The PDK used here is ASAP7 with modified .lib files: the timing, capacitance and power values were changed, while the .lef, .gds and wire RC files are unchanged. All results below are for the modified .lib, and differ from what the original PDK gives.

**src/rtl/mem_wb_stage_if.sv**
```systemverilog
// ============================================================================
// Module      : mem_wb_stage_if
// Description : MEM -> WB bus bundle. The master drives the MEM-stage slot and
//               the stall/flush controls; the slave (the WB register) returns
//               the registered write-back fields.
// Revision    : 1.0  initial release
// ============================================================================
`default_nettype none

interface mem_wb_stage_if #(
  parameter int XLEN   = 32,
  parameter int REG_AW = 5
);
  logic              stall;
  logic              flush;
  logic              mem_valid;
  logic              mem_reg_write;
  logic [REG_AW-1:0] mem_rd;
  logic [XLEN-1:0]   mem_result;
  logic [XLEN-1:0]   mem_link_addr;
  logic [XLEN-1:0]   mem_rdata;
  logic [XLEN-1:0]   io_din;
  logic [2:0]        mem_funct3;
  logic [1:0]        wb_src;

  logic              wb_valid;
  logic              wb_reg_write;
  logic [REG_AW-1:0] wb_rd;
  logic [XLEN-1:0]   wb_result;
  logic              wb_is_io;

  modport master (
    output stall, flush, mem_valid, mem_reg_write, mem_rd, mem_result,
           mem_link_addr, mem_rdata, io_din, mem_funct3, wb_src,
    input  wb_valid, wb_reg_write, wb_rd, wb_result, wb_is_io
  );

  modport slave (
    input  stall, flush, mem_valid, mem_reg_write, mem_rd, mem_result,
           mem_link_addr, mem_rdata, io_din, mem_funct3, wb_src,
    output wb_valid, wb_reg_write, wb_rd, wb_result, wb_is_io
  );
endinterface

`default_nettype wire

```
**src/rtl/mem_wb_stage.sv**
```systemverilog
// ============================================================================
// Module      : mem_wb_stage
// Description : MEM/WB pipeline register. Selects memory or IO load data,
//               extracts and extends byte/half/word loads, picks the
//               write-back value and registers it under rst > flush > stall
//               > load priority.
//               Optional macro MEM_WB_PERF_CNT_EN adds saturating
//               retired_cnt / stall_cnt performance counters.
// Revision    : 1.0  initial release
// ============================================================================
`default_nettype none

module mem_wb_stage #(
  parameter int XLEN        = 32,
  parameter int REG_AW      = 5,
  parameter int IO_ADDR_BIT = 10,
  parameter int CNT_W       = 32
) (
  input  logic                clk,
  input  logic                rst,
  mem_wb_stage_if.slave       bus
`ifdef MEM_WB_PERF_CNT_EN
  ,
  output logic [CNT_W-1:0]    retired_cnt,
  output logic [CNT_W-1:0]    stall_cnt
`endif
);

  // Byte-lane offset width: 4 lanes at XLEN=32, 8 lanes at XLEN=64.
  localparam int OFF_W = (XLEN == 64) ? 3 : 2;

  logic              is_io;
  logic [XLEN-1:0]   raw;
  logic [OFF_W-1:0]  off;
  logic [7:0]        lane_byte;
  logic [15:0]       lane_half;
  logic [XLEN-1:0]   word_sx;
  logic [XLEN-1:0]   word_zx;
  logic [XLEN-1:0]   load_val;
  logic [XLEN-1:0]   wb_next;
  logic              load_en;

  logic              wb_valid_d,     wb_valid_q;
  logic              wb_reg_write_d, wb_reg_write_q;
  logic [REG_AW-1:0] wb_rd_d,        wb_rd_q;
  logic [XLEN-1:0]   wb_result_d,    wb_result_q;
  logic              wb_is_io_d,     wb_is_io_q;

  // Pick the load source and slice the addressed byte and halfword lanes.
  always_comb begin
    is_io     = bus.mem_result[IO_ADDR_BIT];
    raw       = is_io ? bus.io_din : bus.mem_rdata;
    off       = bus.mem_result[OFF_W-1:0];
    lane_byte = raw[{off, 3'b000} +: 8];
    lane_half = raw[{off[OFF_W-1:1], 4'b0000} +: 16];
  end

  // Word loads only narrow the data on a 64-bit datapath; on 32 bits the
  // whole raw word is the result for both LW and LWU.
  generate
    if (XLEN == 64) begin : g_word_x64
      logic [31:0] lane_word;
      assign lane_word = off[OFF_W-1] ? raw[XLEN-1:XLEN-32] : raw[31:0];
      assign word_sx   = {{(XLEN-32){lane_word[31]}}, lane_word};
      assign word_zx   = {{(XLEN-32){1'b0}}, lane_word};
    end else begin : g_word_x32
      assign word_sx = raw;
      assign word_zx = raw;
    end
  endgenerate

  // Extend the selected lane by funct3, then choose the write-back source.
  always_comb begin
    load_val = raw;
    case (bus.mem_funct3)
      3'b000:  load_val = {{(XLEN-8){lane_byte[7]}}, lane_byte};
      3'b100:  load_val = {{(XLEN-8){1'b0}}, lane_byte};
      3'b001:  load_val = {{(XLEN-16){lane_half[15]}}, lane_half};
      3'b101:  load_val = {{(XLEN-16){1'b0}}, lane_half};
      3'b010:  load_val = word_sx;
      3'b110:  load_val = word_zx;
      default: load_val = raw;
    endcase

    wb_next = '0;
    case (bus.wb_src)
      2'd0:    wb_next = bus.mem_result;
      2'd1:    wb_next = load_val;
      2'd2:    wb_next = bus.mem_link_addr;
      default: wb_next = '0;
    endcase
  end

  // Next WB state: reset and flush clear, stall holds, otherwise load.
  always_comb begin
    load_en        = !rst && !bus.flush && !bus.stall;
    wb_valid_d     = wb_valid_q;
    wb_reg_write_d = wb_reg_write_q;
    wb_rd_d        = wb_rd_q;
    wb_result_d    = wb_result_q;
    wb_is_io_d     = wb_is_io_q;
    if (rst || bus.flush) begin
      wb_valid_d     = 1'b0;
      wb_reg_write_d = 1'b0;
      wb_rd_d        = '0;
      wb_result_d    = '0;
      wb_is_io_d     = 1'b0;
    end else if (!bus.stall) begin
      wb_valid_d     = bus.mem_valid;
      // x0 is hard-wired zero, so a write there is suppressed at the port.
      wb_reg_write_d = bus.mem_valid && bus.mem_reg_write && (bus.mem_rd != '0);
      wb_rd_d        = bus.mem_rd;
      wb_result_d    = wb_next;
      wb_is_io_d     = is_io;
    end
  end

  // WB register bank.
  always_ff @(posedge clk) begin
    wb_valid_q     <= wb_valid_d;
    wb_reg_write_q <= wb_reg_write_d;
    wb_rd_q        <= wb_rd_d;
    wb_result_q    <= wb_result_d;
    wb_is_io_q     <= wb_is_io_d;
  end

  assign bus.wb_valid     = wb_valid_q;
  assign bus.wb_reg_write = wb_reg_write_q;
  assign bus.wb_rd        = wb_rd_q;
  assign bus.wb_result    = wb_result_q;
  assign bus.wb_is_io     = wb_is_io_q;

`ifdef MEM_WB_PERF_CNT_EN
  logic [CNT_W-1:0] retired_cnt_d, retired_cnt_q;
  logic [CNT_W-1:0] stall_cnt_d,   stall_cnt_q;

  // Saturating counters: retired on real loads, stalled on held cycles.
  always_comb begin
    retired_cnt_d = retired_cnt_q;
    stall_cnt_d   = stall_cnt_q;
    if (rst) begin
      retired_cnt_d = '0;
      stall_cnt_d   = '0;
    end else begin
      if (load_en && bus.mem_valid && !(&retired_cnt_q))
        retired_cnt_d = retired_cnt_q + CNT_W'(1);
      if (bus.stall && !bus.flush && !(&stall_cnt_q))
        stall_cnt_d = stall_cnt_q + CNT_W'(1);
    end
  end

  // Counter registers.
  always_ff @(posedge clk) begin
    retired_cnt_q <= retired_cnt_d;
    stall_cnt_q   <= stall_cnt_d;
  end

  assign retired_cnt = retired_cnt_q;
  assign stall_cnt   = stall_cnt_q;
`else
  generate
    if (CNT_W > 0) begin : g_no_perf_cnt
    end
  endgenerate
`endif

endmodule

`default_nettype wire

```
**src/flat_wrapper.sv**
```systemverilog
// flat-port wrapper written by rule: the top's interface ports become plain ports
module mem_wb_stage_flat 
#(
  parameter int XLEN        = 32,
  parameter int REG_AW      = 5,
  parameter int IO_ADDR_BIT = 10,
  parameter int CNT_W       = 32
)
  (clk, rst, bus_stall, bus_flush, bus_mem_valid, bus_mem_reg_write, bus_mem_rd, bus_mem_result, bus_mem_link_addr, bus_mem_rdata, bus_io_din, bus_mem_funct3, bus_wb_src, bus_wb_valid, bus_wb_reg_write, bus_wb_rd, bus_wb_result, bus_wb_is_io);
  mem_wb_stage_if #(.XLEN(XLEN), .REG_AW(REG_AW)) bus_i ();
  input  logic clk;
  input  logic rst;
  input wire logic [$bits(bus_i.stall)-1:0] bus_stall;
  input wire logic [$bits(bus_i.flush)-1:0] bus_flush;
  input wire logic [$bits(bus_i.mem_valid)-1:0] bus_mem_valid;
  input wire logic [$bits(bus_i.mem_reg_write)-1:0] bus_mem_reg_write;
  input wire logic [$bits(bus_i.mem_rd)-1:0] bus_mem_rd;
  input wire logic [$bits(bus_i.mem_result)-1:0] bus_mem_result;
  input wire logic [$bits(bus_i.mem_link_addr)-1:0] bus_mem_link_addr;
  input wire logic [$bits(bus_i.mem_rdata)-1:0] bus_mem_rdata;
  input wire logic [$bits(bus_i.io_din)-1:0] bus_io_din;
  input wire logic [$bits(bus_i.mem_funct3)-1:0] bus_mem_funct3;
  input wire logic [$bits(bus_i.wb_src)-1:0] bus_wb_src;
  output wire logic [$bits(bus_i.wb_valid)-1:0] bus_wb_valid;
  output wire logic [$bits(bus_i.wb_reg_write)-1:0] bus_wb_reg_write;
  output wire logic [$bits(bus_i.wb_rd)-1:0] bus_wb_rd;
  output wire logic [$bits(bus_i.wb_result)-1:0] bus_wb_result;
  output wire logic [$bits(bus_i.wb_is_io)-1:0] bus_wb_is_io;
  assign bus_i.stall = bus_stall;
  assign bus_i.flush = bus_flush;
  assign bus_i.mem_valid = bus_mem_valid;
  assign bus_i.mem_reg_write = bus_mem_reg_write;
  assign bus_i.mem_rd = bus_mem_rd;
  assign bus_i.mem_result = bus_mem_result;
  assign bus_i.mem_link_addr = bus_mem_link_addr;
  assign bus_i.mem_rdata = bus_mem_rdata;
  assign bus_i.io_din = bus_io_din;
  assign bus_i.mem_funct3 = bus_mem_funct3;
  assign bus_i.wb_src = bus_wb_src;
  assign bus_wb_valid = bus_i.wb_valid;
  assign bus_wb_reg_write = bus_i.wb_reg_write;
  assign bus_wb_rd = bus_i.wb_rd;
  assign bus_wb_result = bus_i.wb_result;
  assign bus_wb_is_io = bus_i.wb_is_io;
  mem_wb_stage #(.XLEN(XLEN), .REG_AW(REG_AW), .IO_ADDR_BIT(IO_ADDR_BIT), .CNT_W(CNT_W)) u_core (.clk(clk), .rst(rst), .bus(bus_i));
endmodule
```
**config.mk**
```make
export PLATFORM = asap7
export DESIGN_NAME = mem_wb_stage_flat
export DESIGN_NICKNAME = d
export VERILOG_FILES = /design/src/rtl/mem_wb_stage_if.sv /design/src/rtl/mem_wb_stage.sv /design/src/flat_wrapper.sv
export SDC_FILE = /design/constraint.sdc
export NUM_CORES = 1
export LEC_CHECK = 0
export BUFFER_PORTS_ARGS = -buffer_cell BUFx2_ASAP7_75t_R
export CAP_MARGIN = 15
export CORE_UTILIZATION = 50
export CORNER = WC
export DETAILED_ROUTE_END_ITERATION = 7
export GPL_TIMING_DRIVEN = 0
export HOLD_SLACK_MARGIN = 15.0
export MAX_ROUTING_LAYER = M5
export PLACE_DENSITY_LB_ADDON = 0.25
export SYNTH_ARGS = -nofsm -noshare
export SYNTH_HDL_FRONTEND = slang
export SYNTH_SLANG_ARGS = --single-unit
export WC_NLDM_LIB_FILES = /design/modified/asap7sc7p5t_AO_RVT_SS_nldm_211120.lib /design/modified/asap7sc7p5t_INVBUF_RVT_SS_nldm_220122.lib /design/modified/asap7sc7p5t_OA_RVT_SS_nldm_211120.lib /design/modified/asap7sc7p5t_SIMPLE_RVT_SS_nldm_211120.lib /design/modified/asap7sc7p5t_SEQ_RVT_SS_nldm_220123.lib
```
**constraint.sdc**
```tcl
# times in ps, capacitances in fF
create_clock -name clk -period 480 [get_ports clk]
set_clock_uncertainty 5 [all_clocks]
set_input_delay 0 -clock clk [delete_from_list [all_inputs] [get_ports clk]]
set_output_delay 0 -clock clk [all_outputs]
set_load 2 [all_outputs]
```
**asap7_excerpts/config.mk**
```make
# Excerpt of asap7/config.mk
# A value set with ?= is a default, which the design's own settings replace.
export DONT_USE_CELLS          = *x1p*_ASAP7* *xp*_ASAP7*
export DONT_USE_CELLS          += SDF* ICG*
export PLACE_DENSITY ?= 0.60
export MIN_ROUTING_LAYER       ?= M2
export MIN_CLK_ROUTING_LAYER   ?= M4
export MAX_ROUTING_LAYER       ?= M7
```
**asap7_excerpts/tech.lef**
```lef
# Excerpt of asap7/lef/asap7_tech_1x_201209.lef
LAYER M2
  TYPE ROUTING ;
  DIRECTION HORIZONTAL ;
  WIDTH 0.018 ;
  PITCH 0.045 0.036 ;
END M2
LAYER M3
  TYPE ROUTING ;
  DIRECTION VERTICAL ;
  PITCH 0.036 ;
  WIDTH 0.018 ;
END M3
LAYER M4
  TYPE ROUTING ;
  DIRECTION HORIZONTAL ;
  PITCH 0.048 ;
  WIDTH 0.024 ;
END M4
LAYER M5
  TYPE ROUTING ;
  DIRECTION VERTICAL ;
  PITCH 0.048 ;
  WIDTH 0.024 ;
END M5
LAYER M6
  TYPE ROUTING ;
  DIRECTION HORIZONTAL ;
  PITCH 0.064 ;
  WIDTH 0.032 ;
END M6
LAYER M7
  TYPE ROUTING ;
  DIRECTION VERTICAL ;
  PITCH 0.064 ;
  WIDTH 0.032 ;
  TYPE ROUTING ;
  DIRECTION VERTICAL ;
END M7
# Excerpt of asap7/lef/asap7sc7p5t_28_R_1x_220121a.lef
SITE asap7sc7p5t
  CLASS CORE ;
  SIZE 0.054 BY 0.270 ;
END asap7sc7p5t
```
**asap7_excerpts/setRC.tcl**
```tcl
# Excerpt of asap7/setRC.tcl
# Resistance in kohm and capacitance in fF, per um of wire. Final timing uses extracted values instead.
set_layer_rc -layer M2 -resistance 4.62311E-02 -capacitance 1.84542E-01
set_layer_rc -layer M3 -resistance 3.63251E-02 -capacitance 1.53955E-01
set_layer_rc -layer M4 -resistance 2.03083E-02 -capacitance 1.89434E-01
set_layer_rc -layer M5 -resistance 1.93005E-02 -capacitance 1.71593E-01
set_layer_rc -layer M6 -resistance 1.18619E-02 -capacitance 1.76146E-01
set_layer_rc -layer M7 -resistance 1.25311E-02 -capacitance 1.47030E-01
set_wire_rc -signal -resistance 3.23151E-02 -capacitance 1.73323E-01
set_wire_rc -clock -resistance 5.13971E-02 -capacitance 1.44549E-01
```
**asap7_excerpts/modified/cells.lib**
```liberty
/* modified .lib (not the original values) */
/* An excerpt, not the whole library; the values are the modified ones that the flow read. Cells:
   for some kinds of gate, the type with the most total area after synthesis of run 1. Some cells of
   the worst setup path after synthesis of run 1 are included. Delay tables are given for some arcs
   of that path, cut to the rows and columns near its slews and loads. Where several tables fit an
   arc's edges, the slowest sets its delay; tables that set no delay on this path are left out. The
   other tables are samples, cut to their first index points. Units and nominal conditions, the same
   in each file, are given once. Everything else is left out. */
/* /design/modified/asap7sc7p5t_AO_RVT_SS_nldm_211120.lib (modified) */
library (asap7sc7p5t_AO_RVT_SS_nldm_211120) {
  delay_model : table_lookup;
  capacitive_load_unit (1,ff);
  leakage_power_unit : "1pW";
  time_unit : "1ps";
  voltage_unit : "1V";
  input_threshold_pct_fall : 50;
  input_threshold_pct_rise : 50;
  nom_voltage : 0.63;
  output_threshold_pct_fall : 50;
  output_threshold_pct_rise : 50;
  slew_lower_threshold_pct_fall : 10;
  slew_lower_threshold_pct_rise : 10;
  slew_upper_threshold_pct_fall : 90;
  slew_upper_threshold_pct_rise : 90;
  lu_table_template (delay_template_7x7_x1) {
    variable_1 : input_net_transition;
    variable_2 : total_output_net_capacitance;
  }
  power_lut_template (power_template_7x7_x1) {
    variable_1 : input_transition_time;
    variable_2 : total_output_net_capacitance;
  }
  cell (AO21x1_ASAP7_75t_R) {
    area : 0.08748;
    leakage_power () {
      value : 1499.84;
    }
    pin (Y) {
      direction : output;
      function : "(A1 * A2) + (B)";
      max_capacitance : 46.08;
      internal_power () {
        related_pin : "B";
        when : "(!A1 * !A2)";
        rise_power (power_template_7x7_x1) {
          index_1 ("5, 10");
          index_2 ("0.72, 1.44, 2.88");
          values ( \
            "0.0842187, 0.0869815, 0.0890929", \
            "0.0817792, 0.0846489, 0.0869598" \
          );
        }
      }
    }
    pin (A1) {
      direction : input;
      capacitance : 0.514506;
    }
    pin (A2) {
      direction : input;
      capacitance : 0.528252;
    }
    pin (B) {
      direction : input;
      capacitance : 0.529141;
    }
  }
  cell (AO221x1_ASAP7_75t_R) {
    area : 0.1458;
    pin (Y) {
      direction : output;
      function : "(A1 * A2) + (B1 * B2) + (C)";
      max_capacitance : 46.08;
      timing () {
        related_pin : "C";
        timing_sense : positive_unate;
        timing_type : combinational;
        when : "(A1 * !A2 * !B1 * !B2)";
        cell_rise (delay_template_7x7_x1) {
          index_1 ("10, 20, 40");
          index_2 ("0.72, 1.44");
          values ( \
            "22.9846, 27.3336", \
            "26.127, 30.4949", \
            "32.0303, 36.4029" \
          );
        }
      }
    }
    pin (A1) {
      direction : input;
      capacitance : 0.437155;
    }
    pin (A2) {
      direction : input;
      capacitance : 0.404668;
    }
    pin (B1) {
      direction : input;
      capacitance : 0.483656;
    }
    pin (B2) {
      direction : input;
      capacitance : 0.451061;
    }
    pin (C) {
      direction : input;
      capacitance : 0.447895;
    }
  }
}
/* /design/modified/asap7sc7p5t_INVBUF_RVT_SS_nldm_220122.lib (modified) */
library (asap7sc7p5t_INVBUF_RVT_SS_nldm_211120) {
  lu_table_template (delay_template_7x7_x1) {
    variable_1 : input_net_transition;
    variable_2 : total_output_net_capacitance;
  }
  cell (BUFx2_ASAP7_75t_R) {
    area : 0.0729;
    leakage_power () {
      value : 1018.39;
    }
    pin (Y) {
      direction : output;
      function : "A";
      max_capacitance : 92.16;
    }
    pin (A) {
      direction : input;
      capacitance : 0.48624;
    }
  }
  cell (BUFx3_ASAP7_75t_R) {
    area : 0.08748;
    pin (Y) {
      direction : output;
      function : "A";
      max_capacitance : 92.16;
      timing () {
        related_pin : "A";
        timing_sense : positive_unate;
        timing_type : combinational;
        cell_rise (delay_template_7x7_x1) {
          index_1 ("5, 10, 20");
          index_2 ("1.44, 2.88");
          values ( \
            "17.9382, 21.0715", \
            "19.4094, 22.5293", \
            "22.5288, 25.628" \
          );
        }
      }
    }
    pin (A) {
      direction : input;
      capacitance : 0.564199;
    }
  }
  cell (BUFx4f_ASAP7_75t_R) {
    area : 0.11664;
    pin (Y) {
      direction : output;
      function : "A";
      max_capacitance : 184.32;
      timing () {
        related_pin : "A";
        timing_sense : positive_unate;
        timing_type : combinational;
        cell_fall (delay_template_7x7_x1) {
          index_1 ("5, 10");
          index_2 ("2.88, 5.76");
          values ( \
            "21.7048, 25.4739", \
            "23.0983, 26.8799" \
          );
        }
      }
    }
    pin (A) {
      direction : input;
      capacitance : 0.910668;
    }
  }
  cell (INVx1_ASAP7_75t_R) {
    area : 0.04374;
    leakage_power () {
      value : 629.371;
    }
    pin (Y) {
      direction : output;
      function : "!A";
      max_capacitance : 46.08;
    }
    pin (A) {
      direction : input;
      capacitance : 0.561403;
    }
  }
  cell (INVx2_ASAP7_75t_R) {
    area : 0.05832;
    pin (Y) {
      direction : output;
      function : "!A";
      max_capacitance : 92.16;
      timing () {
        related_pin : "A";
        timing_sense : negative_unate;
        timing_type : combinational;
        cell_rise (delay_template_7x7_x1) {
          index_1 ("5, 10, 20");
          index_2 ("1.44, 2.88, 5.76");
          values ( \
            "11.9271, 17.9687, 29.956", \
            "14.117, 20.2538, 32.2306", \
            "18.6147, 25.0114, 36.9826" \
          );
        }
      }
    }
    pin (A) {
      direction : input;
      capacitance : 1.07608;
    }
  }
}
/* /design/modified/asap7sc7p5t_OA_RVT_SS_nldm_211120.lib (modified) */
library (asap7sc7p5t_OA_RVT_SS_nldm_211120) {
  lu_table_template (delay_template_7x7_x1) {
    variable_1 : input_net_transition;
    variable_2 : total_output_net_capacitance;
  }
  cell (OA211x2_ASAP7_75t_R) {
    area : 0.11664;
    pin (Y) {
      direction : output;
      function : "(A1 * B * C) + (A2 * B * C)";
      max_capacitance : 92.16;
      timing () {
        related_pin : "B";
        timing_sense : positive_unate;
        timing_type : combinational;
        when : "(A1 * !A2 * C)";
        cell_rise (delay_template_7x7_x1) {
          index_1 ("40, 80, 160");
          index_2 ("1.44, 2.88");
          values ( \
            "48.5657, 55.1264", \
            "57.5084, 64.1581", \
            "70.2061, 77.1139" \
          );
        }
      }
    }
    pin (A1) {
      direction : input;
      capacitance : 0.298662;
    }
    pin (A2) {
      direction : input;
      capacitance : 0.317726;
    }
    pin (B) {
      direction : input;
      capacitance : 0.240862;
    }
    pin (C) {
      direction : input;
      capacitance : 0.247603;
    }
  }
  cell (OA21x2_ASAP7_75t_R) {
    area : 0.10206;
    leakage_power () {
      value : 1921.67;
    }
    pin (Y) {
      direction : output;
      function : "(A1 * B) + (A2 * B)";
      max_capacitance : 92.16;
      timing () {
        related_pin : "A2";
        timing_sense : positive_unate;
        timing_type : combinational;
        cell_rise (delay_template_7x7_x1) {
          index_1 ("10, 20");
          index_2 ("1.44, 2.88");
          values ( \
            "31.4492, 37.312", \
            "34.7686, 40.5719" \
          );
        }
      }
    }
    pin (A1) {
      direction : input;
      capacitance : 0.338583;
    }
    pin (A2) {
      direction : input;
      capacitance : 0.35833;
    }
    pin (B) {
      direction : input;
      capacitance : 0.350861;
    }
  }
}
/* /design/modified/asap7sc7p5t_SIMPLE_RVT_SS_nldm_211120.lib (modified) */
library (asap7sc7p5t_SIMPLE_RVT_SS_nldm_211120) {
  lu_table_template (delay_template_7x7_x1) {
    variable_1 : input_net_transition;
    variable_2 : total_output_net_capacitance;
  }
  power_lut_template (power_template_7x7_x1) {
    variable_1 : input_transition_time;
    variable_2 : total_output_net_capacitance;
  }
  cell (AND2x2_ASAP7_75t_R) {
    area : 0.08748;
    leakage_power () {
      value : 1964.86;
    }
    pin (Y) {
      direction : output;
      function : "(A * B)";
      max_capacitance : 92.16;
      internal_power () {
        related_pin : "B";
        rise_power (power_template_7x7_x1) {
          index_1 ("5, 10, 20");
          index_2 ("1.44, 2.88, 5.76");
          values ( \
            "0.170783, 0.178225, 0.184833", \
            "0.168694, 0.175643, 0.182432", \
            "0.164327, 0.170762, 0.177173" \
          );
        }
      }
    }
    pin (A) {
      direction : input;
      capacitance : 0.380372;
    }
    pin (B) {
      direction : input;
      capacitance : 0.41683;
    }
  }
  cell (AND3x2_ASAP7_75t_R) {
    area : 0.10206;
    pin (Y) {
      direction : output;
      function : "(A * B * C)";
      max_capacitance : 92.16;
      timing () {
        related_pin : "C";
        timing_sense : positive_unate;
        timing_type : combinational;
        cell_rise (delay_template_7x7_x1) {
          index_1 ("20, 40, 80");
          index_2 ("2.88, 5.76");
          values ( \
            "68.3808, 83.0928", \
            "73.3464, 88.046", \
            "82.7311, 97.6021" \
          );
        }
      }
    }
    pin (A) {
      direction : input;
      capacitance : 0.465858;
    }
    pin (B) {
      direction : input;
      capacitance : 0.43306;
    }
    pin (C) {
      direction : input;
      capacitance : 0.460889;
    }
  }
  cell (NAND2x1_ASAP7_75t_R) {
    area : 0.08748;
    leakage_power () {
      value : 775.124;
    }
    pin (Y) {
      direction : output;
      function : "(!A) + (!B)";
      max_capacitance : 46.08;
      timing () {
        related_pin : "A";
        timing_sense : negative_unate;
        timing_type : combinational;
        cell_rise (delay_template_7x7_x1) {
          index_1 ("5, 10");
          index_2 ("0.72, 1.44, 2.88");
          values ( \
            "18.2664, 24.0584, 35.3984", \
            "20.2728, 26.1146, 37.5017" \
          );
        }
      }
    }
    pin (A) {
      direction : input;
      capacitance : 0.702923;
    }
    pin (B) {
      direction : input;
      capacitance : 0.702577;
    }
  }
  cell (NOR2x1_ASAP7_75t_R) {
    area : 0.08748;
    leakage_power () {
      value : 1027.92;
    }
    pin (Y) {
      direction : output;
      function : "(!A * !B)";
      max_capacitance : 46.08;
      timing () {
        related_pin : "A";
        timing_sense : negative_unate;
        timing_type : combinational;
        cell_rise (delay_template_7x7_x1) {
          index_1 ("5, 10");
          index_2 ("0.72, 1.44, 2.88");
          values ( \
            "17.4309, 23.2435, 34.7419", \
            "19.471, 25.3267, 36.8724" \
          );
        }
      }
    }
    pin (A) {
      direction : input;
      capacitance : 0.73336;
    }
    pin (B) {
      direction : input;
      capacitance : 0.74541;
    }
  }
  cell (OR2x2_ASAP7_75t_R) {
    area : 0.08748;
    leakage_power () {
      value : 1649.88;
    }
    pin (Y) {
      direction : output;
      function : "(A) + (B)";
      max_capacitance : 92.16;
      timing () {
        related_pin : "A";
        timing_sense : positive_unate;
        timing_type : combinational;
        cell_rise (delay_template_7x7_x1) {
          index_1 ("5, 10");
          index_2 ("1.44, 2.88");
          values ( \
            "25.7096, 30.9391", \
            "27.5655, 32.7901" \
          );
        }
      }
    }
    pin (A) {
      direction : input;
      capacitance : 0.364236;
    }
    pin (B) {
      direction : input;
      capacitance : 0.374852;
    }
  }
}
/* /design/modified/asap7sc7p5t_SEQ_RVT_SS_nldm_220123.lib (modified) */
library (asap7sc7p5t_SEQ_RVT_SS_nldm_220123) {
  lu_table_template (delay_template_7x7) {
    variable_1 : input_net_transition;
    variable_2 : total_output_net_capacitance;
  }
  power_lut_template (passive_power_template_7x1) {
    variable_1 : input_transition_time;
  }
  cell (DFFHQNx1_ASAP7_75t_R) {
    area : 0.2916;
    leakage_power () {
      value : 1888.94;
    }
    pin (QN) {
      direction : output;
      function : "IQN";
      max_capacitance : 46.08;
      timing () {
        related_pin : "CLK";
        timing_sense : non_unate;
        timing_type : rising_edge;
        cell_rise (delay_template_7x7) {
          index_1 ("5, 10, 20");
          index_2 ("0.72, 1.44");
          values ( \
            "73.0271, 81.1268", \
            "74.9425, 83.0367", \
            "78.8435, 86.9325" \
          );
        }
      }
    }
    pin (CLK) {
      direction : input;
      capacitance : 0.361777;
      internal_power () {
        when : "(!D * !QN)";
        fall_power (passive_power_template_7x1) {
          index_1 ("5, 10");
          values ( \
            "0.469354, 0.467167" \
          );
        }
      }
    }
    pin (D) {
      direction : input;
      capacitance : 0.425028;
    }
    ff (IQN,IQNN) {
      clocked_on : "CLK";
      next_state : "!D";
    }
  }
}
```
(results with the modified .lib)
# --- Word level (Yosys, flattened, before mapping) ---
# Index checks and enable logic that the tools add are counted.
op_classes:
  n_eq_ne: 5
  shifts: 2
  muxes: 3
  reduce_logical: 6
ops:
  columns: ["operator", "n"]
  rows:
  - ["$pmux 32 s4", 1]
  - ["$pmux 32 s3", 1]
  - ["$mux 32", 1]
  - ["$shiftx 32x6->16", 1]
  - ["$shiftx 32x6->8", 1]
  - ["$eq 3x3->1 const B", 2]
  - ["$reduce_bool 5->1", 1]
  - ["$eq 3x1->1 const B", 1]
  - ["$logic_not 3->1", 1]
  - ["$eq 2x1->1 const B", 1]
  - ["$eq 2x2->1 const B", 1]
  - ["$logic_and 1x1->1", 2]
  - ["$logic_not 2->1", 1]
  - ["$logic_or 1x1->1", 1]
totals:
  ff_bits: 40
  input_bits: 144
  out_inout_bits: 40
  elab_cells: 21

# --- Longest topological paths before layout ---
# Gate-level depths: netlist of run 1.
logic_depth:
  word_depth: 4
  mapped_depth: 8
  mapped_depth_nobuf: 5

# --- Worst setup path after synthesis of run 1 ---
# No wires, ideal clock.
synth_path:
  kind: "input to register"
  from: "input port bus_mem_funct3[1]"
  to: "register u_core.wb_result_q[0] (netlist: u_core.bus.wb_result[0])"
  setup_ps: 28.4
  arrival_time_ps: 237.9
  t_required_ps: 446.6
  slack_ps: 208.7
  cell_stages: 7
  path_buffers: 2
  path_cell_list: "BUFx4f -> INVx2 -> AND3x2 -> OA211x2 -> AO221x1 -> OA21x2 -> BUFx3"
synth_between:
  elab_chain_cells: 3
  elab_cells_between_ends: 6
  classes_between: "3 x eq/ne; 2 x mux; 1 x reduce/logical"
synth_rtl:
  columns: ["item", "line_no", "source"]
  rows:
  - ["start: declaration", "flat_wrapper.sv:22", "input wire logic [$bits(bus_i.mem_funct3)-1:0] bus_mem_funct3;"]
  - ["$eq 3x3->1 (tied with other cells)", "mem_wb_stage.sv:75", "case (bus.mem_funct3)"]
  - ["$pmux 32 s4 (*)", "mem_wb_stage.sv:75", null]
  - ["$pmux 32 s3 (*)", "mem_wb_stage.sv:86", "case (bus.wb_src)"]
  - ["end signal: assignment", "mem_wb_stage.sv:123", "wb_result_q <= wb_result_d;"]
  - ["end: declaration", "mem_wb_stage.sv:46", "logic [XLEN-1:0] wb_result_d, wb_result_q;"]
# Every way passes the cells marked *; elsewhere a longest branch is shown, timed or not.
# A chain may end at the register's enable or synchronous reset.

# --- Worst setup path in the final report of run 1 ---
layout_path:
  from: "input port bus_mem_funct3[0]"
  to: "register u_core.wb_result_q[0] (netlist: u_core.bus.wb_result[0])"
# Same word-level chain as after synthesis.

# --- The excerpt's cells in the synthesized netlist of run 1 ---
synth_cell_usage:
  columns: ["lib_cell", "n", "area_um2"]
  rows:
  - ["DFFHQNx1", 40, 11.664]
  - ["AO21x1", 116, 10.148]
  - ["AND2x2", 75, 6.561]
  - ["OA21x2", 50, 5.103]
  - ["OA211x2", 39, 4.549]
  - ["BUFx2", 53, 3.864]
  - ["NAND2x1", 38, 3.324]
  - ["INVx1", 51, 2.231]
  - ["OR2x2", 12, 1.050]
  - ["BUFx3", 10, 0.875]
  - ["NOR2x1", 4, 0.350]
  - ["BUFx4f", 2, 0.233]
  - ["INVx2", 3, 0.175]
  - ["AO221x1", 1, 0.146]
  - ["AND3x2", 1, 0.102]
  - ["other types (16)", 63, 9.156]
  - ["all cells", 558, 59.530]

# --- Cell delays on the worst setup path before layout of run 1 ---
# No wires, ideal clock.
synth_launch:
  kind: "input to register"
  port_arrival_ps: 0.0
synth_path_arcs:
  columns: ["lib_cell", "arc", "edges", "input_transition_ps", "fanout", "output_load_fF", "arc_delay_ps", "out_arrival_ps"]
  rows:
  - ["BUFx4f", "A to Y", "fall to fall", 0.0, 10, 5.61, 23.9, 23.9]
  - ["INVx2", "A to Y", "fall to rise", 17.6, 7, 2.97, 24.3, 48.2]
  - ["AND3x2", "C to Y", "rise to rise", 32.3, 7, 3.25, 73.3, 121.5]
  - ["OA211x2", "B to Y", "rise to rise", 48.1, 1, 0.44, 45.8, 167.3]
  - ["AO221x1", "C to Y", "rise to rise", 16.2, 1, 0.36, 22.7, 190.1]
  - ["OA21x2", "A2 to Y", "rise to rise", 15.1, 1, 0.56, 29.6, 219.7]
  - ["BUFx3", "A to Y", "rise to rise", 13.4, 1, 0.43, 18.3, 237.9]
synth_path_end:
  arrival_time_ps: 237.9
  t_required_ps: 446.6
  slack_ps: 208.7

(results with the modified .lib)
==> results_tabular.tex, run 1 <==
\begin{tabular}{lr}
\hline
Metric & Value \\
\hline
\multicolumn{2}{l}{\textbf{GRT}} \\
\quad Global-route usage over all layers & 0.168 \\
\quad Number of global-route vias before repair & about 5800 \\
\quad Wire length of the first global-routing pass & $\sim$2700 um \\
\quad GR Layer Usage M2 & 0.281 \\
\quad Highest-utilization routing layer at the global route stage & M2 \\
\quad GRT Residual Overflow & 0 \\
\quad Largest net degree at the start of global routing & 13 \\
\quad M3 capacity usage during global routing & 0.260 \\
\quad GR Layer Usage M4 & 0.0346 \\
\multicolumn{2}{l}{\textbf{Drt}} \\
\quad Final routed DRC violation total & 0 \\
\quad First-iteration detailed-routing DRC count & around 160 \\
\quad Drt total wl & 1800 um \\
\quad First-pass iteration count of the detailed router & 4 \\
\quad Via density & 7.10 \\
\quad Antenna-violating nets left & 0 \\
\quad Post-detailed-route wirelength per cell & around 2.1 um \\
\quad Vias after detailed routing & around 5900 \\
\multicolumn{2}{l}{\textbf{CTS}} \\
\quad Htree depth & 2 \\
\quad Max clock buf depth & 2 \\
\quad Clock root buffer & BUFx4\_ASAP7\_75t\_R \\
\quad Num Clock Sinks & 40 \\
\quad Post-CTS Hold Buffers & 10 \\
\quad Skew-Pair Late Insertion Delay & around 65 ps \\
\quad TritonCTS clock tree & built \\
\quad Clk slew on worst S/H paths & between 20 and 30 ps \\
\quad Total setup buffers inserted after CTS & 0 \\
\quad TritonCTS Buffers & 5 \\
\quad Number of gates resized after cts & 0 \\
\multicolumn{2}{l}{\textbf{Synthesis}} \\
\quad Cell types with the highest counts after synthesis & AO21x1\_ASAP7\_75t\_R (116), AND2x2\_ASAP7\_75t\_R (75), BUFx2\_ASAP7\_75t\_R (53) \\
\quad Cell Area, Synth & 59.5 um\^{}2 \\
\quad Number of synthesized register bits & 40 \\
\quad Gate count of the mapped netlist & between 500 and 600 \\
\quad Most instantiated flip-flop cell in the synthesis netlist & DFFHQNx1\_ASAP7\_75t\_R \\
\quad Cells taking the most area after synthesis & DFFHQNx1\_ASAP7\_75t\_R (20\%), AO21x1\_ASAP7\_75t\_R (17\%), AND2x2\_ASAP7\_75t\_R (11\%) \\
\quad Warning count from the yosys run & 1 \\
\quad Synthesized area divided by synthesized cell count & around 0.11 um\^{}2 \\
\quad Sequential-to-total area share from yosys stat & 0.196 \\
\quad Share of Yosys cell area claimed by the top area cell type & 0.196 \\
\quad Net count after synthesis & $\sim$700 \\
\quad Synth unique cells & 31 \\
\quad Library cell with the highest instance count after synthesis & AO21x1\_ASAP7\_75t\_R \\
\quad Cell type with the highest aggregate area in the netlist & DFFHQNx1\_ASAP7\_75t\_R \\
\quad Share of async-settable or async-resettable flops after synthesis & 0 \\
\multicolumn{2}{l}{\textbf{Layout}} \\
\quad Total Nets Final & 900 \\
\quad Number of diodes & 0 \\
\quad Cell area after layout & just under 80 um\^{}2 \\
\quad Growth of design area from synthesis to finish & 29.1\% \\
\quad Ratio of cells with drive above 1 in the final layout & 0.631 \\
\multicolumn{2}{l}{\textbf{Worst setup path}} \\
\quad Sort of element at the start of the critical path & primary input \\
\quad CP bufs+invs & 3 \\
\quad Max stage delay cell, worst path & AND3x2\_ASAP7\_75t\_R \\
\quad Critical-path cell list & BUFx2 > INVx1 > AND3x2 > OA211x2 > AO221x1 > OA21x2 > BUFx3 \\
\quad Worst Path Max Fanout & 7 \\
\quad RR Startpoint & u\_core.bus.wb\_result[17] \\
\quad Data arrival time of the critical path & $\sim$300 ps \\
\quad Critical Setup Path Class & primary input to flip-flop \\
\quad Required time of the critical path & around 520 ps \\
\quad Cell family with the largest share of critical-path delay & compound AO/OA/AOI/OAI gates \\
\quad Crit. End Element & flip-flop \\
\quad Launch point of the worst path & bus\_mem\_funct3[0] \\
\quad Max incr delay on CP & between 90 and 100 ps \\
\multicolumn{2}{l}{\textbf{Job}} \\
\quad Number of max-capacitance violations reported & 0 \\
\multicolumn{2}{l}{\textbf{STA}} \\
\quad Tightest Pin Transition & 122 ps \\
\quad Maximum clock frequency & roughly 3900 MHz \\
\quad Tmin final & between 200 and 300 ps \\
\quad Setup repair after global routing missed its margin & false \\
\quad Fraction of the cycle the final worst path needs & 0.539 \\
\quad Final hold viol count & 0 \\
\quad Total of endpoints with negative setup slack in the final report & 0 \\
\quad Final Max Slew Viols & 0 \\
\quad Final-layout setup total negative slack & 0 ps \\
\quad Headroom to the max-slew limit & 0.619 \\
\multicolumn{2}{l}{\textbf{Min path}} \\
\quad Launch instance of the worst min-delay path & bus\_mem\_rdata[15] \\
\quad Type of the worst min-delay path & primary input to flip-flop \\
\multicolumn{2}{l}{\textbf{Pwr}} \\
\quad Internal power component & roughly 180 uW \\
\quad Sequential share of power & 0.346 \\
\quad Overall power of the completed layout & between 200 and 300 uW \\
\quad Power density over the cells & 3260 nW/um\^{}2 \\
\quad Net switching power figure & $\sim$66 uW \\
\quad Fraction of power consumed by the clock network & 0.232 \\
\quad Fraction of power spent switching nets & 0.263 \\
\quad Combinational group share of total power & 0.422 \\
\quad Maximum ir drop on the vdd rail & between 2000 and 2500 uV \\
\quad Pleak & slightly above 700 nW \\
\multicolumn{2}{l}{\textbf{Placed design}} \\
\quad Last weighted congestion value of the routability-driven placer & $\sim$0.65 \\
\quad Placed cell area & around 75 um\^{}2 \\
\quad Final HPWL DP & between 1000 and 1500 um \\
\quad \# port buffers & between 150 and 200 \\
\multicolumn{2}{l}{\textbf{Die}} \\
\quad Chip Height & $\sim$13 um \\
\quad Ports & between 150 and 200 \\
\quad Area of the die & $\sim$170 um\^{}2 \\
\quad Initial core utilization & 0.508 \\
\quad Area of the core region & approximately 120 um\^{}2 \\
\quad Die outline width & roughly 13 um \\
\quad Row cnt & 40 \\
\multicolumn{2}{l}{\textbf{Run status}} \\
\quad Run status & complete, no violations \\
\hline
\end{tabular}
==> final cells by class <==
class / count / area [um^2]
fillers: 668 / 40.3
inverters: 54 / 2.41
flip-flops and latches: 40 / 11.7
multi-input cells: 386 / 38.6
well taps: 80 / 2.33
plain buffers: 78 / 6.87
repair buffers: 191 / 13.9
clock buffers: 8 / 1.09
==> placed cells by master, fill, tap and decap left out, drive strengths merged, types with 12 or more instances in the layout <==
cell    instances
AO21          116
OA211          39
OA21           50
OR2            12
DFFHQN         40
NAND2          39
BUF           277
INV            54
AND2           76
AOI21          12
==> state kept, by name, summed over array words and instances, names as in the netlist <==
register	cells
u_core.bus.wb_result	32
u_core.bus.wb_rd	5
u_core.bus.wb_reg_write	1
u_core.bus.wb_valid	1
u_core.bus.wb_is_io	1
==> final timing paths <==
| path | endpoint | slack, ps | cells after the start |
|---|---|---|---|
| setup reg to reg | u_core.bus.wb_result[17] | 231 | 5 |
| hold reg to reg | u_core.bus.wb_result[7] | 119 | 3 |
| setup / recovery | u_core.bus.wb_result[0] | 221 | 7 |
| hold / removal | u_core.bus.wb_result[7] | 19 | 6 |
==> logic make-up after synthesis <==
| group | after synthesis | share of synthesized area |
|---|---|---|
| compound gates | 243 | 0.434 |
| simple gates | 143 | 0.214 |
| flops | 40 | 0.196 |
| buf+inv | 132 | 0.156 |
==> power by group through the flow <==
stage	Sequential (mW)	Combinational, mW	Clock [mW]
floorplan	0.0894	0.0733	0
global placement	0.0896	0.102	0
detailed placement	0.0896	0.103	0
CTS	0.0868	0.105	0.0585
global route	0.0869	0.110	0.0615
finish	0.0868	0.106	0.0583
==> worst register-to-register path: stages (launching register included) <==
cell and delay (ps):
DFFHQNx1_ASAP7_75t_R 80, INVx1_ASAP7_75t_R 29, OA21x2_ASAP7_75t_R 37, OA21x2_ASAP7_75t_R 32, OA21x2_ASAP7_75t_R 31, BUFx2_ASAP7_75t_R 21
==> per-stage QoR <==
| stage | instances | hold slack (ps) | worst slack [ps] | util |
|---|---|---|---|---|
| 6_report | 837 | 19.5 | 221 | 0.656 |
| 5_1_grt | 837 | 20.2 | 220 | 0.656 |
| 4_1_cts | 837 | 16.6 | 227 | 0.656 |
| 3_5_place_dp | 819 | 54.8 | 150 | 0.640 |
| 3_3_place_gp | 819 | 53.5 | 157 | 0.640 |
| 2_1_floorplan | 558 | 27.8 | 209 | - |
==> layer usage <==
metal,wire (um),part of all wire,vias up
M6,0,0,0
M2,636,0.35,3007
M4,195,0.11,140
M3,837,0.47,507
M7,0,0,-
M5,127,0.071,0
M1,-,-,2291
Note: power is estimated with default switching activity, not from simulation.
==> run 2, diff against run 1 <==
CORE_UTILIZATION = 46   (was 50)
clock period = 228 ps   (was 480 ps; I/O delays follow)
(results with the modified .lib)
==> results_tabular.tex, run 2 (same netlist as run 1, synthesis figures left out) <==
\begin{tabular}{lr}
\hline
Metric & Value \\
\hline
\multicolumn{2}{l}{\textbf{Layout}} \\
\quad Final Util & 0.627 (was 0.656) \\
\quad Growth of design area from synthesis to finish & 32.3\% (was 29.1\%) \\
\quad Most common library cell in the layout ignoring fill and taps & BUFx2\_ASAP7\_75t\_R (unchanged) \\
\quad Ratio of cells with drive above 1 in the final layout & 0.651 (was 0.631) \\
\quad Total Nets Final & 905 (was 900) \\
\quad Sequential standard cell area & 11.7 um\^{}2 (unchanged) \\
\quad Layout filler cell count & 720 (was 668) \\
\quad Highest-count cells in the layout ignoring fill and taps & BUFx2\_ASAP7\_75t\_R (244), AO21x1\_ASAP7\_75t\_R (116), AND2x2\_ASAP7\_75t\_R (67), OA21x2\_ASAP7\_75t\_R (50), INVx1\_ASAP7\_75t\_R (44) (was BUFx2\_ASAP7\_75t\_R (244), AO21x1\_ASAP7\_75t\_R (116), AND2x2\_ASAP7\_75t\_R (75), INVx1\_ASAP7\_75t\_R (51), OA21x2\_ASAP7\_75t\_R (50)) \\
\quad Number of diodes & 0 (unchanged) \\
\quad Multi-input combinational cell area & 39.6 um\^{}2 (was 38.6 um\^{}2) \\
\quad Max reg flops & 32 (unchanged) \\
\multicolumn{2}{l}{\textbf{CTS}} \\
\quad Skew-Pair Late Insertion Delay & 67 ps (was 65 ps) \\
\quad Max clock buf depth & 2 (unchanged) \\
\quad TritonCTS Buffers & 5 (unchanged) \\
\quad Clock root buffer & BUFx4\_ASAP7\_75t\_R (unchanged) \\
\quad TritonCTS clock tree & built (unchanged) \\
\quad Num Clock Sinks & 40 (unchanged) \\
\quad Htree depth & 2 (unchanged) \\
\quad Clk slew on worst S/H paths & 30 ps (was 28 ps) \\
\multicolumn{2}{l}{\textbf{Drt}} \\
\quad Post-detailed-route wirelength per cell & 2.21 um (was 2.15 um) \\
\quad Final routed DRC violation total & 0 (unchanged) \\
\quad Vias after detailed routing & 5941 (was 5945) \\
\quad Antenna-violating nets left & 0 (unchanged) \\
\quad First-pass iteration count of the detailed router & 4 (unchanged) \\
\quad Drt total wl & 1870 um (was 1800 um) \\
\quad First-iteration detailed-routing DRC count & 115 (was 157) \\
\quad Via density & 7.04 (was 7.10) \\
\multicolumn{2}{l}{\textbf{Worst setup path}} \\
\quad Sort of element at the start of the critical path & primary input (unchanged) \\
\quad Max stage delay cell, worst path & OA211x2\_ASAP7\_75t\_R (was AND3x2\_ASAP7\_75t\_R) \\
\quad Crit. End Element & flip-flop (unchanged) \\
\quad Required time of the critical path & 285 ps (was 523 ps) \\
\quad Critical Setup Path Class & primary input to flip-flop (unchanged) \\
\quad Data arrival time of the critical path & 289 ps (was 301 ps) \\
\quad End of the critical path & u\_core.bus.wb\_result[0] (unchanged) \\
\quad Worst Reg-to-Reg Cells & 4 (was 5) \\
\quad Max incr delay on CP & 64 ps (was 97 ps) \\
\quad Worst Path Max Fanout & 10 (was 7) \\
\quad Setup slack, reg-to-reg & 1 ps (was 231 ps) \\
\quad Critical-path cell list & BUFx2 > BUFx12f > INVx5 > AND3x4 > OA211x2 > AO221x1 > OA21x2 > BUFx3 (was BUFx2 > INVx1 > AND3x2 > OA211x2 > AO221x1 > OA21x2 > BUFx3) \\
\quad Worst flop-to-flop path endpoint & u\_core.bus.wb\_result[0] (was u\_core.bus.wb\_result[17]) \\
\quad RR Startpoint & u\_core.bus.wb\_result[0] (was u\_core.bus.wb\_result[17]) \\
\quad Launch point of the worst path & bus\_mem\_funct3[1] (was bus\_mem\_funct3[0]) \\
\multicolumn{2}{l}{\textbf{Pwr}} \\
\quad Pleak & 734 nW (was 726 nW) \\
\quad Power density over the cells & 6830 nW/um\^{}2 (was 3260 nW/um\^{}2) \\
\quad Maximum ir drop on the vdd rail & 2830 uV (was 2150 uV) \\
\multicolumn{2}{l}{\textbf{Die}} \\
\quad Ports & 184 (unchanged) \\
\quad Area of the core region & 126 um\^{}2 (was 117 um\^{}2) \\
\quad Chip Height & 13.4 um (was 12.9 um) \\
\quad Row cnt & 41 (was 40) \\
\quad Die outline width & 13.4 um (was 12.9 um) \\
\quad Initial core utilization & 0.474 (was 0.508) \\
\quad Area of the die & 179 um\^{}2 (was 167 um\^{}2) \\
\multicolumn{2}{l}{\textbf{STA}} \\
\quad Final-layout setup total negative slack & -4.07 ps (was 0 ps) \\
\quad Setup repair after global routing missed its margin & true (was false) \\
\quad Final worst setup slack & -4.07 ps (was 221 ps) \\
\quad Fraction of the cycle the final worst path needs & 1.02 \\
\quad Tightest Pin Transition & 120 ps (was 122 ps) \\
\quad Total of endpoints with negative setup slack in the final report & 1 (was 0) \\
\quad Minimum hold slack & 17.0 ps (was 19.5 ps) \\
\quad Final hold viol count & 0 (unchanged) \\
\quad Maximum clock frequency & 4310 MHz \\
\quad Final Max Slew Viols & 0 (unchanged) \\
\quad Headroom to the max-slew limit & 0.626 (was 0.619) \\
\quad Tmin final & 232 ps \\
\multicolumn{2}{l}{\textbf{GRT}} \\
\quad Largest net degree at the start of global routing & 13 (unchanged) \\
\quad Number of global-route vias before repair & 5794 (was 5780) \\
\quad Global-route usage over all layers & 0.161 (was 0.168) \\
\quad GRT Residual Overflow & 0 (unchanged) \\
\quad Wire length of the first global-routing pass & 2810 um (was 2730 um) \\
\multicolumn{2}{l}{\textbf{Placed design}} \\
\quad Post-place setup slack & -102 ps (was 150 ps) \\
\quad Final HPWL DP & 1520 um (was 1490 um) \\
\quad Last weighted congestion value of the routability-driven placer & 0.660 (was 0.653) \\
\quad \# port buffers & 181 (unchanged) \\
\multicolumn{2}{l}{\textbf{Run status}} \\
\quad Violations in the final reports & negative setup slack \\
\quad Run status & complete, but fails checks (was complete, no violations) \\
\multicolumn{2}{l}{\textbf{Job}} \\
\quad Number of max-capacitance violations reported & 0 (unchanged) \\
\multicolumn{2}{l}{\textbf{Min path}} \\
\quad Type of the worst min-delay path & primary input to flip-flop (unchanged) \\
\hline
\end{tabular}
==> run 2: power by group <==
part           leakage [nW]  switching (mW)  internal, mW
clock network          10.8          0.0498        0.0740
logic                   661          0.0894         0.142
registers              63.1         0.00341         0.179
total                   734           0.143         0.395
==> run 2: what timing repair did <==
item	4_1_cts	5_1_grt
hold buffers	22	14
pin swaps	18	36
endpoints found under the setup margin	30	31
endpoints found under the hold margin	12	14
resized for setup	4	8
setup buffers	5	1
==> run 2: worst min path at each step <==
stage	start	end	slack [ps]	depth (start not counted)
final	bus_wb_src[0]	u_core.bus.wb_result[7]	17	4
after CTS	bus_wb_src[0]	u_core.bus.wb_result[7]	15	4
after detailed placement	bus_mem_result[7]	u_core.bus.wb_result[7]	52	4
after global routing	bus_mem_rdata[6]	u_core.bus.wb_result[6]	15	4
after floorplan	bus_mem_result[7]	u_core.bus.wb_result[7]	27	3
after global placement	bus_mem_result[7]	u_core.bus.wb_result[7]	52	4
==> run 2: stage by stage <==
stage               power (mW)  instances  area, um^2
floorplan                0.349        558        61.5
global placement         0.412        821        77.1
detailed placement       0.414        821        77.1
CTS                      0.539        846        79.4
global route             0.552        844        78.8
finish                   0.538        844        78.8
==> run 2: worst max-delay path: cells and delay by family <==
family,cells,cell delay [ps]
AOI/OAI and AO/OA,3,142
and+or+nand+nor,1,63
buffers and inverters,4,82
==> run 2: cell type report <==
class | count | share of cell area
Timing Repair Buffer | 223 | 0.210
Multi-Input combinational cell | 386 | 0.503
Tap cell | 82 | 0.0304
Clock buffer | 8 | 0.0139
Buffer | 51 | 0.0628
Inverter | 54 | 0.0326
Sequential cell | 40 | 0.148
==> run 2: per-layer routing <==
layer | up-vias | GRT usage | wire length [um]
M5 | 0 | 0.0484 | 137
M4 | 133 | 0.0321 | 177
M2 | 3045 | 0.265 | 682
M1 | 2301 | - | -
M7 | - | - | 0
M6 | 0 | - | 0
M3 | 462 | 0.254 | 867
==> run 3, diff against run 2 <==
CELL_PAD_IN_SITES_DETAIL_PLACEMENT = 1   (was default)
CELL_PAD_IN_SITES_GLOBAL_PLACEMENT = 2   (was default)
CORE_UTILIZATION = 26   (was 46)
(results with the modified .lib)
==> results_tabular.tex, run 3 (same netlist as run 1, synthesis figures left out) <==
\begin{tabular}{lr}
\hline
Metric & Value \\
\hline
\multicolumn{2}{l}{\textbf{GRT}} \\
\quad Largest net degree at the start of global routing & 13 (unchanged) \\
\quad Global-route usage over all layers & 0.119 (was 0.161) \\
\quad GRT Residual Overflow & 0 (unchanged) \\
\quad Wire length of the first global-routing pass & 3370 um (was 2810 um) \\
\quad Number of global-route vias before repair & 6017 (was 5794) \\
\multicolumn{2}{l}{\textbf{CTS}} \\
\quad Num Clock Sinks & 40 (unchanged) \\
\quad Clock root buffer & BUFx4\_ASAP7\_75t\_R (unchanged) \\
\quad TritonCTS clock tree & built (unchanged) \\
\quad Clk slew on worst S/H paths & 27 ps (was 30 ps) \\
\quad TritonCTS Buffers & 5 (unchanged) \\
\quad Max clock buf depth & 2 (unchanged) \\
\quad Skew-Pair Late Insertion Delay & 67 ps (about the same) \\
\quad Htree depth & 2 (unchanged) \\
\multicolumn{2}{l}{\textbf{STA}} \\
\quad Final Max Slew Viols & 0 (unchanged) \\
\quad Maximum clock frequency & 4390 MHz (was 4310 MHz) \\
\quad Fraction of the cycle the final worst path needs & 0.998 (was 1.02) \\
\quad Minimum hold slack & 13.0 ps (was 17.0 ps) \\
\quad Setup repair after global routing missed its margin & true (unchanged) \\
\quad Tmin final & 228 ps (was 232 ps) \\
\quad Total of endpoints with negative setup slack in the final report & 0 (was 1) \\
\quad Final hold viol count & 0 (unchanged) \\
\quad Final worst setup slack & 0.440 ps (was -4.07 ps) \\
\quad Headroom to the max-slew limit & 0.723 (was 0.626) \\
\quad Final-layout setup total negative slack & 0 ps (was -4.07 ps) \\
\quad Tightest Pin Transition & 88.8 ps (was 120 ps) \\
\multicolumn{2}{l}{\textbf{Layout}} \\
\quad Highest-count cells in the layout ignoring fill and taps & BUFx2\_ASAP7\_75t\_R (232), AO21x1\_ASAP7\_75t\_R (116), AND2x2\_ASAP7\_75t\_R (63), OA21x2\_ASAP7\_75t\_R (50), INVx1\_ASAP7\_75t\_R (44) (was BUFx2\_ASAP7\_75t\_R (244), AO21x1\_ASAP7\_75t\_R (116), AND2x2\_ASAP7\_75t\_R (67), OA21x2\_ASAP7\_75t\_R (50), INVx1\_ASAP7\_75t\_R (44)) \\
\quad Final Util & 0.360 (was 0.627) \\
\quad Cell area after layout & 80.6 um\^{}2 (was 78.8 um\^{}2) \\
\quad Total Nets Final & 912 (was 905) \\
\quad Max reg flops & 32 (unchanged) \\
\quad Layout filler cell count & 1522 (was 720) \\
\quad Number of diodes & 0 (unchanged) \\
\quad Growth of design area from synthesis to finish & 35.4\% (was 32.3\%) \\
\quad Post-layout instance count excluding filler cells & 879 (was 844) \\
\quad Ratio of cells with drive above 1 in the final layout & 0.654 (was 0.651) \\
\quad Most common library cell in the layout ignoring fill and taps & BUFx2\_ASAP7\_75t\_R (unchanged) \\
\multicolumn{2}{l}{\textbf{Pwr}} \\
\quad Internal power component & 377 uW (was 395 uW) \\
\quad Sequential share of power & 0.346 (was 0.339) \\
\quad Maximum ir drop on the vdd rail & 2210 uV (was 2830 uV) \\
\quad Overall power of the completed layout & 527 uW (was 538 uW) \\
\quad Fraction of power consumed by the clock network & 0.199 (was 0.230) \\
\quad Fraction of power spent switching nets & 0.284 (was 0.265) \\
\quad Power density over the cells & 6540 nW/um\^{}2 (was 6830 nW/um\^{}2) \\
\quad Pleak & 756 nW (was 734 nW) \\
\quad Combinational group share of total power & 0.455 (was 0.431) \\
\quad Net switching power figure & 150 uW (was 143 uW) \\
\multicolumn{2}{l}{\textbf{Drt}} \\
\quad Final routed DRC violation total & 0 (unchanged) \\
\quad First-iteration detailed-routing DRC count & 147 (was 115) \\
\quad Drt total wl & 2280 um (was 1870 um) \\
\quad Via density & 6.65 (was 7.04) \\
\quad Antenna-violating nets left & 0 (unchanged) \\
\quad Vias after detailed routing & 5842 (was 5941) \\
\quad First-pass iteration count of the detailed router & 4 (unchanged) \\
\quad Post-detailed-route wirelength per cell & 2.60 um (was 2.21 um) \\
\multicolumn{2}{l}{\textbf{Die}} \\
\quad Row cnt & 55 (was 41) \\
\quad Die outline width & 17.1 um (was 13.4 um) \\
\quad Ports & 184 (unchanged) \\
\quad Area of the die & 293 um\^{}2 (was 179 um\^{}2) \\
\quad Initial core utilization & 0.266 (was 0.474) \\
\quad Chip Height & 17.1 um (was 13.4 um) \\
\quad Area of the core region & 224 um\^{}2 (was 126 um\^{}2) \\
\multicolumn{2}{l}{\textbf{Placed design}} \\
\quad Final HPWL DP & 1870 um (was 1520 um) \\
\quad \# port buffers & 181 (unchanged) \\
\quad Placed cell count & 849 (was 821) \\
\quad Post-place setup slack & -110 ps (was -102 ps) \\
\quad Last weighted congestion value of the routability-driven placer & 0.613 (was 0.660) \\
\quad Placed cell area & 77.9 um\^{}2 (was 77.1 um\^{}2) \\
\multicolumn{2}{l}{\textbf{Run status}} \\
\quad Run status & complete, no violations (was complete, but fails checks) \\
\multicolumn{2}{l}{\textbf{Job}} \\
\quad Number of max-capacitance violations reported & 0 (unchanged) \\
\multicolumn{2}{l}{\textbf{Worst setup path}} \\
\quad Data arrival time of the critical path & 288 ps (was 289 ps) \\
\quad Required time of the critical path & 289 ps (was 285 ps) \\
\quad Worst Path Max Fanout & 6 (was 10) \\
\quad Sort of element at the start of the critical path & primary input (unchanged) \\
\quad Crit. End Element & flip-flop (unchanged) \\
\quad Critical Setup Path Class & primary input to flip-flop (unchanged) \\
\multicolumn{2}{l}{\textbf{Min path}} \\
\quad Type of the worst min-delay path & primary input to flip-flop (unchanged) \\
\hline
\end{tabular}
-- run 3: cell types whose count changed in the layout (fill, tap and decap cells not counted), sizes merged --
cell / previous run / this run
BUF: 282 / 288
INV: 54 / 55
-- run 3: path summary, 6_finish.rpt --
kind | to | startpoint | slack, ps | depth (start not counted)
min reg2reg | u_core.bus.wb_result[7] | u_core.bus.wb_result[7] | 95 | 2
max reg2reg | u_core.bus.wb_result[9] | u_core.bus.wb_result[9] | 0.5 | 4
min | u_core.bus.wb_result[30] | bus_mem_rdata[30] | 13 | 4
max | u_core.bus.wb_result[9] | bus_mem_result[1] | 0.4 | 9
-- run 3: worst max-delay path: stages --
cell and delay, ps:
BUFx6f_ASAP7_75t_R 21, BUFx12f_ASAP7_75t_R 23, BUFx6f_ASAP7_75t_R 23, AND2x4_ASAP7_75t_R 39
AO21x1_ASAP7_75t_R 29, AO222x2_ASAP7_75t_R 59, OR2x2_ASAP7_75t_R 35, OA21x2_ASAP7_75t_R 36
BUFx3_ASAP7_75t_R 22
-- run 3: final cells by class --
| class | count | area (um^2) | area share |
|---|---|---|---|
| multi-input cells | 386 | 39.9 | 0.494 |
| repair buffers | 228 | 17.3 | 0.215 |
| flip-flops and latches | 40 | 11.7 | 0.145 |
| plain buffers | 53 | 5.13 | 0.0637 |
| well taps | 110 | 3.21 | 0.0398 |
| inverters | 54 | 2.57 | 0.0318 |
| clock buffers | 7 | 0.787 | 0.00976 |
| clock inverters | 1 | 0.0729 | 0.000904 |
-- run 3: power by group through the flow --
stage / combinational [mW] / clock (mW) / sequential, mW
finish: 0.240 / 0.105 / 0.183
global placement: 0.230 / 0 / 0.189
CTS: 0.241 / 0.108 / 0.183
floorplan: 0.161 / 0 / 0.188
detailed placement: 0.231 / 0 / 0.189
global route: 0.251 / 0.111 / 0.183
-- run 3: metal layers --
metal  global-route usage  routed length [um]  part of all wire  vias to the layer above
M5                 0.0334                 124             0.054                        0
M4                 0.0240                 146             0.064                      110
M7                      -                   0                 0                        -
M2                  0.207                 956              0.42                     3070
M6                      -                   0                 0                        0
M3                  0.183                1060              0.46                      347
M1                      -                   -                 -                     2315
-- run 3: timing repair --
item / 4_1_cts / 5_1_grt
hold endpoints to repair: 21 / 3
gates resized for setup: 22 / 18
cloned: 1 / 0
setup endpoints to repair: 32 / 35
pin swaps: 37 / 16
hold buffers: 34 / 3
setup buffers: 6 / 3
